File: config.mk
export PLATFORM = asap7
export DESIGN_NAME = imem_loader
export DESIGN_NICKNAME = d
export VERILOG_FILES = /design/src/rtl/imem_loader.sv
export SDC_FILE = /design/constraint.sdc
export NUM_CORES = 1
export LEC_CHECK = 0
export ABC_AREA = 1
export ABC_CLOCK_PERIOD_IN_PS = 380
export BUFFER_PORTS_ARGS = -buffer_cell BUFx2_ASAP7_75t_R
export CORE_AREA = 1 1 12.2 12.4
export CORNER = TC
export DETAILED_ROUTE_END_ITERATION = 12
export DIE_AREA = 0 0 13.2 13.4
export GPL_ROUTABILITY_DRIVEN = 1
export SYNTH_ARGS = -nofsm -noshare
export SYNTH_HDL_FRONTEND = slang
export SYNTH_SLANG_ARGS = --single-unit
export TNS_END_PERCENT = 100
File: constraint.sdc
# times in ps, capacitances in fF
create_clock -name clk -period 380 [get_ports clk]
set_input_delay 19 -clock clk [delete_from_list [all_inputs] [get_ports clk]]
set_output_delay 19 -clock clk [all_outputs]
set_load 1 [all_outputs]
File: src/rtl/imem_loader.sv
// Byte-stream program loader: packs 4 bytes MSB-first per word, writes words from address 0,
// holds the CPU until the END word is written. Optional NOP fill above END: IMEM_LOADER_PAD_EN.
module imem_loader #(
  parameter int          ADDR_W   = 8,
  parameter logic [31:0] END_WORD = 32'hFFFF_FFFF,
  parameter logic [31:0] NOP_WORD = 32'hF800_0000
) (
  input  logic              clk,
  input  logic              rst_n,
  input  logic              start,
  input  logic              byte_valid,
  input  logic [7:0]        byte_data,
  output logic              byte_ready,
  output logic              we,
  output logic [ADDR_W-1:0] waddr,
  output logic [31:0]       wdata,
  output logic              cpu_hold,
  output logic              done,
  output logic              err_overflow,
  output logic [ADDR_W:0]   word_count
);

  localparam logic [ADDR_W-1:0] LAST_ADDR = {ADDR_W{1'b1}};

`ifdef IMEM_LOADER_PAD_EN
  typedef enum logic [2:0] {
    S_IDLE  = 3'd0,
    S_RECV  = 3'd1,
    S_WRITE = 3'd2,
    S_PAD   = 3'd3,
    S_DONE  = 3'd4
  } state_t;
`else
  typedef enum logic [2:0] {
    S_IDLE  = 3'd0,
    S_RECV  = 3'd1,
    S_WRITE = 3'd2,
    S_DONE  = 3'd4
  } state_t;
`endif

  state_t              state_r, state_n;
  logic [1:0]          cnt_r, cnt_n;
  logic [31:0]         sh_r, sh_n;
  logic [ADDR_W-1:0]   addr_r, addr_n;
  logic [ADDR_W:0]     wc_r, wc_n;
  logic                err_r, err_n;
  logic                byte_ready_r, we_r, cpu_hold_r, done_r;
  logic [ADDR_W-1:0]   waddr_r;
  logic [31:0]         wdata_r;
  logic                pad_n;

  // Next-state and datapath updates; a byte is taken only while in RECV (byte_ready high).
  always_comb begin
    state_n = state_r;
    cnt_n   = cnt_r;
    sh_n    = sh_r;
    addr_n  = addr_r;
    wc_n    = wc_r;
    err_n   = err_r;
    case (state_r)
      S_IDLE, S_DONE: begin
        if (start) begin
          state_n = S_RECV;
          cnt_n   = 2'd0;
          sh_n    = 32'd0;
          addr_n  = {ADDR_W{1'b0}};
          wc_n    = {(ADDR_W+1){1'b0}};
          err_n   = 1'b0;
        end else begin
          state_n = state_r;
        end
      end
      S_RECV: begin
        if (byte_valid) begin
          sh_n  = {sh_r[23:0], byte_data};
          cnt_n = cnt_r + 2'd1;
          if (cnt_r == 2'd3) begin
            state_n = S_WRITE;
          end else begin
            state_n = S_RECV;
          end
        end else begin
          state_n = S_RECV;
        end
      end
      S_WRITE: begin
        wc_n = wc_r + {{ADDR_W{1'b0}}, 1'b1};
        if (sh_r == END_WORD) begin
`ifdef IMEM_LOADER_PAD_EN
          if (addr_r == LAST_ADDR) begin
            state_n = S_DONE;
          end else begin
            addr_n  = addr_r + {{(ADDR_W-1){1'b0}}, 1'b1};
            state_n = S_PAD;
          end
`else
          state_n = S_DONE;
`endif
        end else if (addr_r == LAST_ADDR) begin
          err_n   = 1'b1;
          state_n = S_DONE;
        end else begin
          addr_n  = addr_r + {{(ADDR_W-1){1'b0}}, 1'b1};
          state_n = S_RECV;
        end
      end
`ifdef IMEM_LOADER_PAD_EN
      S_PAD: begin
        if (addr_r == LAST_ADDR) begin
          state_n = S_DONE;
        end else begin
          addr_n  = addr_r + {{(ADDR_W-1){1'b0}}, 1'b1};
          state_n = S_PAD;
        end
      end
`endif
      default: begin
        state_n = S_IDLE;
      end
    endcase
  end

  // Decode of the NOP-fill state for the registered write data.
  always_comb begin
`ifdef IMEM_LOADER_PAD_EN
    if (state_n == S_PAD) begin
      pad_n = 1'b1;
    end else begin
      pad_n = 1'b0;
    end
`else
    pad_n = 1'b0;
`endif
  end

  // State, datapath and output registers; outputs are decoded from the next state so they line up with it.
  always_ff @(posedge clk or negedge rst_n) begin
    if (!rst_n) begin
      state_r      <= S_IDLE;
      cnt_r        <= 2'd0;
      sh_r         <= 32'd0;
      addr_r       <= {ADDR_W{1'b0}};
      wc_r         <= {(ADDR_W+1){1'b0}};
      err_r        <= 1'b0;
      byte_ready_r <= 1'b0;
      we_r         <= 1'b0;
      waddr_r      <= {ADDR_W{1'b0}};
      wdata_r      <= 32'd0;
      cpu_hold_r   <= 1'b1;
      done_r       <= 1'b0;
    end else begin
      state_r      <= state_n;
      cnt_r        <= cnt_n;
      sh_r         <= sh_n;
      addr_r       <= addr_n;
      wc_r         <= wc_n;
      err_r        <= err_n;
      byte_ready_r <= (state_n == S_RECV);
      we_r         <= (state_n == S_WRITE) || pad_n;
      waddr_r      <= addr_n;
      wdata_r      <= pad_n ? NOP_WORD : sh_n;
      cpu_hold_r   <= (state_n != S_DONE);
      done_r       <= (state_n == S_DONE);
    end
  end

  assign byte_ready   = byte_ready_r;
  assign we           = we_r;
  assign waddr        = waddr_r;
  assign wdata        = wdata_r;
  assign cpu_hold     = cpu_hold_r;
  assign done         = done_r;
  assign err_overflow = err_r;
  assign word_count   = wc_r;

endmodule
==> impl_results.md, run 1 <==
- ANT nets after route: 0
- Share of cells above drive strength 1: 0.279
- WS Path Type: flop to flop
- Post-DP HPWL: 610 um
- Sequential fraction of the synthesis area: 0.500
- Slew Viols, Final: 0
- Drt pass-1 iters: 3
- Max Clk Rate: 3220 MHz
- Final period util: 0.818
- M4 usage in global routing: 0.0247
- Compound-gate portion of the synthesized area: 0.189
- Slew Limit Headroom: 0.629
- Mean Syn Cell Area: 0.146 um2
- DIE WIDTH: 13.2 um
- Starting density of the core: 0.345
- Vias: 2980
- Simple-Gate Fraction of Synth Area: 0.207
- Synth top area cells: DFFASRHQNx1 (50%), AO22x1 (10%), NOR2x1 (8.6%)
- Buffers added on ports: 65
- Clk slew on worst S/H paths: 34 ps
- Req. time, crit path: 426 ps
- Syn Std Cell Area: 42.5 um2
- Pleak: 33.9 nW
- First-pass GRT wire length: 1360 um
- Die area: 177 um2
- Cells after Synth: 292
- Final #Nets: 448
- Share of the synthesized area in the top cell type: 0.500
- Max rail drop VDD: 0.00490 V
- Pwr/cell area: 12500 nW/um2
- Worst Skew: 5.80 ps
- Hold crit path type: primary input to flop
- Final Hold Vio Count: 0
- Synthesis-to-layout area growth: 27.6%
- Hold slack final: 5.34 ps
- M2 Usage GRT: 0.128
- Clock buffer count from CTS: 5
- Fillers: 639
- Via/cell ratio: 5.74
- Vias in the first global route: 2865
- Worst Setup End Kind: flop
- Max-Cap Viols: 0
- Post CTS Setup Buffer Count: 0
- Ports: 66
- Worst slew pin tran: 119 ps
- Min Tclk post-route: 311 ps
- Commonest non-fill, non-tap cell in the layout: BUFx2
- RePlAce Congestion: 0.524
- CTS max path bufs: 2
- ANT cells: 0
- RSZ-0062 raised after global routing: no
- M3 global-route usage: 0.124
- Remaining global-route overflow: 0
- Status: complete, no violations
- Cell row count: 41
- TritonCTS clock tree: built
- H-tree lvl count: 2
- Adder-cell share of the synthesized area: 0
- Total core area: 123 um2
- TNS Setup: 0 ps
- Startpoint types: flop
- Yosys reg bits: 56
- Yosys cell types: 31
- CTS Sinks: 56
- Post-route DRC: 0
- GR peak layer: M2
- Routed WL: 833 um
- Die H: 13.4 um
- XOR/XNOR Fraction of Synth Area: 0.00755
- Post-CTS Resized: 0
- Cell taking the most area after synthesis: DFFASRHQNx1
- DRT iter0 DRCs: 92
- YS warnings: 1
- Root buffer cell: BUFx4
- CP Max Fanout: 7
- GRT Util Overall: 0.0594
- Most frequent cells in the layout: BUFx2 (88), INVx1 (61), DFFASRHQNx1 (56), TIEHIx1 (56), NOR2x1 (42)
- FF-to-FF setup slack: 69 ps
- Pin count of the biggest net entering global routing: 34
- Wirelength per Cell: 1.61 um
- Largest family of logic cells by synthesized area: simple AND/OR/NAND/NOR gates
- Final setup viols: 0
- Skew-Pair Late Insertion Delay: 62 ps
- WP data arrival: 357 ps
final timing paths:
check | from | to | cells after the start
worst max-delay path | waddr[0] | waddr[2] | 8
worst min-delay path | byte_data[6] | wdata[6] | 4
worst max register to register | waddr[0] | waddr[2] | 8
worst min register to register | cnt_r[1] | cnt_r[1] | 1
max in group asynchronous | rst_n | wdata[23] | 5
min in group asynchronous | rst_n | cpu_hold | 5
where the power goes:
part | total [W] | leakage [nW] | internal, W | switching, W
clock | 0.0000909 | 0.995 | 0.0000294 | 0.0000615
combinational | 0.000301 | 24.2 | 0.000131 | 0.000170
sequential | 0.000286 | 8.69 | 0.000232 | 0.0000542
total | 0.000678 | 33.9 | 0.000392 | 0.000286
state kept, by name, summed over array words and instances (netlist names):
signal	count
err_overflow	1
wdata	32
cpu_hold	1
byte_ready	1
done	1
we	1
word_count	9
cnt_r	2
waddr	8
worst max-delay path: stages (launching register included):
cell and delay [ps]:
DFFASRHQNx1 97, NOR3x2 32, INVx4 15, NOR2x2 16
NAND2x2 21, NOR2x2 25, AOI21x1 48, NOR2x1 23
NOR2x1 14
per-layer routing:
metal | up-vias | wire length [um]
M2 | 1661 | 332
M5 | 0 | 23
M3 | 135 | 410
M7 | - | 0
M4 | 31 | 65
M6 | 0 | 0
M1 | 1153 | -
final cells by class:
class | instances | area, um2 | area share
multi-input combinational | 157 | 17.1 | 0.316
clock inverter | 3 | 0.525 | 0.00968
sequential | 56 | 21.2 | 0.392
tie | 56 | 2.45 | 0.0452
clock buffer | 5 | 0.510 | 0.00941
inverter | 67 | 3.11 | 0.0573
timing repair buffer | 93 | 6.85 | 0.126
tap | 82 | 2.39 | 0.0441
per-stage QoR:
stage	util	setup slack (ps)	power (W)	cells	area, um2
detailed placement	0.418	66.2	0.000592	488	51.5
floorplan	-	104	0.000499	347	44.9
global route	0.440	55.6	0.000712	519	54.2
CTS	0.440	67.1	0.000686	519	54.2
finish	0.440	69.3	0.000678	519	54.2
global placement	0.418	73.4	0.000589	488	51.5
cell usage after synthesis:
library cell and instances:
AO22x1 33, AOI21x1 4, BUFx2 8, INVx1 61, INVx4 2, AO21x1 9
TIEHIx1 1, INVx2 2, OA21x2 4, AND3x1 7, NAND3x2 1, AOI22x1 1
NOR2x1 42, NOR2x2 2, AO32x1 2, BUFx6f 2, AND2x2 4, AND4x1 2
INVx3 2, XOR2x2 1, AOI211x1 6, NAND2x2 1, NAND3x1 3, OAI21x1 4
DFFASRHQNx1 56, XNOR2x2 1, NOR3x2 1, BUFx3 1, NAND2x1 26, OR3x1 2
OAI22x1 1
cell families after synthesis:
logic type	count (synthesis)
flip-flops	56
AO/OA/AOI/OAI	64
XOR/XNOR	2
buffers and inverters	78
AND/OR/NAND/NOR	91
other	1
timing repair:
action / in CTS / in global routing
hold buffers: 23 / 0
endpoints found under the setup margin: 0 / 0
endpoints found under the hold margin: 38 / 0
(Power assumes the default switching activity.)
==> run 2, diff against run 1 <==
--- a/config.mk
+++ b/config.mk
@@ -6,7 +6,7 @@
 export NUM_CORES = 1
 export LEC_CHECK = 0
 export ABC_AREA = 1
-export ABC_CLOCK_PERIOD_IN_PS = 380
+export ABC_CLOCK_PERIOD_IN_PS = 290
 export BUFFER_PORTS_ARGS = -buffer_cell BUFx2_ASAP7_75t_R
 export CORE_AREA = 1 1 12.2 12.4
 export CORNER = TC
==> constraint.sdc (replaced) <==
# times in ps, capacitances in fF
create_clock -name clk -period 290 [get_ports clk]
set_input_delay 14.5 -clock clk [delete_from_list [all_inputs] [get_ports clk]]
set_output_delay 14.5 -clock clk [all_outputs]
set_load 1 [all_outputs]
==> run 2 against run 1 <==
Largest power group unchanged. Cell area grew 2.6%. Clock power is 38% higher. Die area unchanged. Combinational power grew 41%. Power grew 36%. Setup slack lost 55 ps. Hold slack worse by 3.4 ps. Highest routed layer unchanged. Critical path type unchanged. Register-to-register slack got worse by 55 ps. Non-clock buffer count grew 13. Utilization increased by 1.1 points.
==> impl_results.md, run 2 (synthesis gave the netlist of run 1 again) <==
- Routed WL: 839 um
- Final Core Density: 0.452
- Final setup viols: 0
- Reg power frac: 0.401
- Final Hold Vio Count: 0
- Reg2Reg Depth: 8
- Fillers: 627
- CP Launch Point: byte_ready
- Vias in the first global route: 2982
- Max Clk Rate: 3630 MHz
- Max FFs per register: 32
- FF-to-FF setup slack: 15 ps
- Most frequent cells in the layout: BUFx2 (93), INVx1 (61), DFFASRHQNx1 (56), TIEHIx1 (56), NOR2x1 (42)
- Post-DP HPWL: 620 um
- Pre-CTS setup slack: 13.7 ps
- Req. time, crit path: 352 ps
- Share of cells above drive strength 1: 0.300
- ANT nets after route: 0
- Crit path to: wdata[7]
- Final #Nets: 461
- Commonest non-fill, non-tap cell in the layout: BUFx2
- Buffers added on ports: 65
- Synthesis-to-layout area growth: 30.9%
- Hold crit path type: primary input to flop
- Pwr/cell area: 16500 nW/um2
- Seq. cell area: 21.2 um2
- First-pass GRT wire length: 1390 um
- Total core area: 123 um2
- M4 WL: 75 um
- NetSw: 0.000384 W
- Area occupied by multi-input gates: 17.1 um2
- Slew Viols, Final: 0
- Min Tclk post-route: 275 ps
- Reg-to-reg critical path endpoint: wdata[7]
- Pin count of the biggest net entering global routing: 36
- Ports: 66
- Clock share of power: 0.136
- Worst Skew: 4.95 ps
- Startpoint types: flop
- CTS Sinks: 56
- Routed length on M3: 421 um
- Starting density of the core: 0.345
- WP data arrival: 338 ps
- RR Startpoint: byte_ready
- Worst slew pin tran: 97.4 ps
- Max-Cap Viols: 0
- DIE WIDTH: 13.2 um
- Die H: 13.4 um
- M2 wire length: 319 um
- Pleak: 36.0 nW
- WHS Path Cells: 4
- Root buffer cell: BUFx4
- Highest metal used: M5
- Cell row count: 41
- TNS Setup: 0 ps
- Status: complete, no violations
- Wirelength per Cell: 1.58 um
- Post-route DRC: 0
- Final period util: 0.950
- Clk slew on worst S/H paths: 33 ps
- Slew Limit Headroom: 0.696
- RSZ-0062 raised after global routing: no
- Hold slack final: 1.90 ps
- Die area: 177 um2
- CTS max path bufs: 2
- Vias: 3002
- P_int: 0.000535 W
- Worst setup margin: 14.6 ps
- RePlAce Congestion: 0.524
- Drt pass-1 iters: 2
- Clock buffer count from CTS: 5
- TritonCTS clock tree: built
- GRT Util Overall: 0.0605
- Sw Share: 0.418
- Max rail drop VDD: 0.00644 V
- Skew-Pair Late Insertion Delay: 62 ps
- Remaining global-route overflow: 0
- Comb pwr share: 0.462
- CP Max Fanout: 32
- Worst Setup End Kind: flop
- DRT iter0 DRCs: 28
- Via/cell ratio: 5.64
- ANT cells: 0
- H-tree lvl count: 2
- WS Path Type: flop to flop
## run 2: how the worst min path moves through the flow
stage	slack [ps]	end	startpoint
floorplan	-12	cpu_hold	rst_n
global placement	34	waddr[4]	rst_n
detailed placement	34	waddr[4]	rst_n
CTS	0.5	wdata[1]	byte_data[1]
global route	0.02	wdata[1]	byte_data[1]
finish	2	wdata[1]	byte_data[1]
## run 2: metal layers
layer,vias to the layer above,GRT usage
M2,1635,0.130
M1,1179,-
M5,0,0.0145
M7,-,0
M4,33,0.0265
M3,155,0.125
M6,0,0
## run 2: layout make-up
cell class	count	share of cell area
flip-flops and latches	56	0.382
multi-input cells	157	0.308
repair buffers	106	0.144
inverters	67	0.0558
tie cells	56	0.0440
well taps	82	0.0430
clock inverters	3	0.0142
clock buffers	5	0.00917
## run 2: per-stage QoR
| step | total power, W | instances | area (um2) |
|---|---|---|---|
| 6_report | 0.000919 | 532 | 55.6 |
| 4_1_cts | 0.000925 | 531 | 55.5 |
| 3_3_place_gp | 0.000779 | 495 | 52.2 |
| 2_1_floorplan | 0.000654 | 347 | 44.9 |
| 3_5_place_dp | 0.000784 | 495 | 52.2 |
| 5_1_grt | 0.000964 | 532 | 55.6 |
## run 2: timing repair
action / CTS / global route
setup buffers: 0 / 1
endpoints found under the hold margin: 34 / 0
resized for setup: 0 / 2
hold buffers: 28 / 0
setup endpoints to repair: 0 / 7
## run 2: power groups by stage
stage,Sequential (W),Clock [W],Combinational [W]
final,0.000369,0.000125,0.000425
after global routing,0.000375,0.000135,0.000454
after floorplan,0.000370,0,0.000284
after detailed placement,0.000378,0,0.000405
after global placement,0.000376,0,0.000403
after CTS,0.000371,0.000129,0.000425
## run 2: critical path, cell delays in order (launching register included)
cell and delay, ps:
DFFASRHQNx1 75, INVx1 20, AND3x1 35, NAND2x1 16, NAND2x1 23, INVx1 12
BUFx5 36, AO22x1 35, BUFx2 19
==> run 3, diff against run 2 <==
--- a/config.mk
+++ b/config.mk
@@ -7,12 +7,13 @@
 export LEC_CHECK = 0
 export ABC_AREA = 1
 export ABC_CLOCK_PERIOD_IN_PS = 290
-export BUFFER_PORTS_ARGS = -buffer_cell BUFx2_ASAP7_75t_R
+export BUFFER_PORTS_ARGS = -buffer_cell BUFx4_ASAP7_75t_R
 export CORE_AREA = 1 1 12.2 12.4
 export CORNER = TC
 export DETAILED_ROUTE_END_ITERATION = 12
 export DIE_AREA = 0 0 13.2 13.4
 export GPL_ROUTABILITY_DRIVEN = 1
+export SLEW_MARGIN = 10
 export SYNTH_ARGS = -nofsm -noshare
 export SYNTH_HDL_FRONTEND = slang
 export SYNTH_SLANG_ARGS = --single-unit
==> run 3 against run 2 <==
Clock skew rose by 0.72 ps. Via count rose by 1.2%. Non-clock buffer count fell by 8. Register-to-register slack got worse by 2 ps. Combinational power rose by 6.8%. Power rose by 2.9%. Clock power barely moved. Highest routed layer unchanged. Largest cell class unchanged.
==> impl_results.md, run 3 (synthesis gave the netlist of run 1 again) <==
- Starting density of the core: 0.345
- Slew Viols, Final: 0
- Post-DP HPWL: 607 um
- CP Launch Point: waddr[4]
- Status: complete, no violations
- Cell row count: 41
- Via/cell ratio: 5.80
- Total core area: 123 um2
- TritonCTS clock tree: built
- Root buffer cell: BUFx4
- First-pass GRT wire length: 1360 um
- RR Startpoint: waddr[4]
- GRT Util Overall: 0.0589
- Startpoint types: flop
- Die H: 13.4 um
- Worst slew pin tran: 254 ps
- Drt pass-1 iters: 2
- Slowest-stage cell, CP: DFFASRHQNx1
- Die area: 177 um2
- RePlAce Congestion: 0.523
- Fillers: 657
- Slew Limit Headroom: 0.206
- WS Path Type: flop to flop
- Vias in the first global route: 2893
- Max incr delay on CP: 82 ps
- CTS Sinks: 56
- Vias: 3038
- CP Max Fanout: 7
- Max Clk Rate: 3600 MHz
- Buffers added on ports: 65
- CTS max path bufs: 2
- DRT iter0 DRCs: 32
- Synthesis-to-layout area growth: 32.7%
- H-tree lvl count: 2
- ANT nets after route: 0
- WP data arrival: 325 ps
- Final period util: 0.957
- Most frequent cells in the layout: BUFx4 (70), INVx1 (61), DFFASRHQNx1 (56), TIEHIx1 (56), NOR2x1 (42)
- Commonest non-fill, non-tap cell in the layout: BUFx4
- Worst-path cell chain: INVx4 > NAND3x2 > NOR2x2 > NAND2x2 > NOR2x2 > AOI21x1 > NOR2x1 > NOR2x1
- Pre-CTS setup slack: 12.1 ps
- Pin count of the biggest net entering global routing: 56
- Pleak: 39.8 nW
- Final setup viols: 0
- Final #Nets: 453
- Final std cells w/o fill: 524
- Req. time, crit path: 337 ps
- Worst Skew: 5.67 ps
- Remaining global-route overflow: 0
- Seq. cell area: 21.2 um2
- Hold Crit Start: start
- Clock buffer count from CTS: 5
- Worst Setup End Kind: flop
- Min Tclk post-route: 278 ps
- RSZ-0062 raised after global routing: no
- Hold slack final: 2.89 ps
- Worst setup margin: 12.3 ps
- Share of cells above drive strength 1: 0.287
- Max FFs per register: 32
- DIE WIDTH: 13.2 um
- Routed WL: 815 um
- TNS Setup: 0 ps
- Placed cells: 494
- ANT cells: 0
- Skew-Pair Late Insertion Delay: 62 ps
- Hold crit path type: primary input to flop
- Ports: 66
- Post-route DRC: 0
- Max-Cap Viols: 0
- Final Hold Vio Count: 0
- Clk slew on worst S/H paths: 34 ps
- Pwr/cell area: 16800 nW/um2
- Area occupied by multi-input gates: 17.1 um2
- Wirelength per Cell: 1.56 um
- Max rail drop VDD: 0.00751 V
[run 3: cell types whose count changed in the layout (fill, tap and decap cells not counted)]
cell	delta
INVx6	+1
BUFx6f	-1
BUFx4	+65
BUFx2	-71
CKINVDCx6p67	-1
CKINVDCx5p33	-1
INVx5	+1
BUFx5	-1
[run 3: repair_timing]
action	in CTS	in global routing
gates resized for setup	0	0
endpoints found under the hold margin	65	0
hold buffers	22	0
setup buffers	0	0
[run 3: layout make-up]
type	instances	area share
clock buffers	5	0.00905
clock inverters	3	0.00595
inverters	67	0.0551
multi-input cells	157	0.304
flip-flops and latches	56	0.377
well taps	82	0.0424
tie cells	56	0.0435
repair buffers	98	0.163
[run 3: where the power goes]
part	leakage (nW)	internal (W)	switching (W)
clock	1.03	0.0000390	0.0000826
combinational	30.1	0.000226	0.000228
sequential	8.69	0.000304	0.0000663
[run 3: final timing paths]
check	endpoint	slack (ps)	cells after the start
max	waddr[5]	12	8
min	waddr[7]	3	5
max reg2reg	waddr[5]	12	8
min reg2reg	cnt_r[1]	57	1
max in group asynchronous	cnt_r[1]	167	5
min in group asynchronous	cpu_hold	5	5
[run 3: critical path: cells and delay by family (launching register included)]
| kind | cells | cell delay, ps |
|---|---|---|
| compound gates | 1 | 43 |
| buf+inv | 1 | 19 |
| flops | 1 | 82 |
| simple gates | 6 | 116 |
[run 3: stage by stage]
step | util | area [um2] | total power, W
global placement | 0.438 | 53.9 | 0.000828
finish | 0.458 | 56.4 | 0.000946
global route | 0.458 | 56.4 | 0.000991
CTS | 0.458 | 56.4 | 0.000956
detailed placement | 0.438 | 53.9 | 0.000832
floorplan | - | 44.9 | 0.000654
[run 3: routing by layer]
metal | wire (um) | vias to the layer above | track usage
M1 | - | 1163 | -
M2 | 302 | 1681 | 0.124
M3 | 410 | 161 | 0.120
M4 | 81 | 33 | 0.0305
M5 | 20 | 0 | 0.0134
M6 | 0 | 0 | 0
M7 | 0 | - | 0
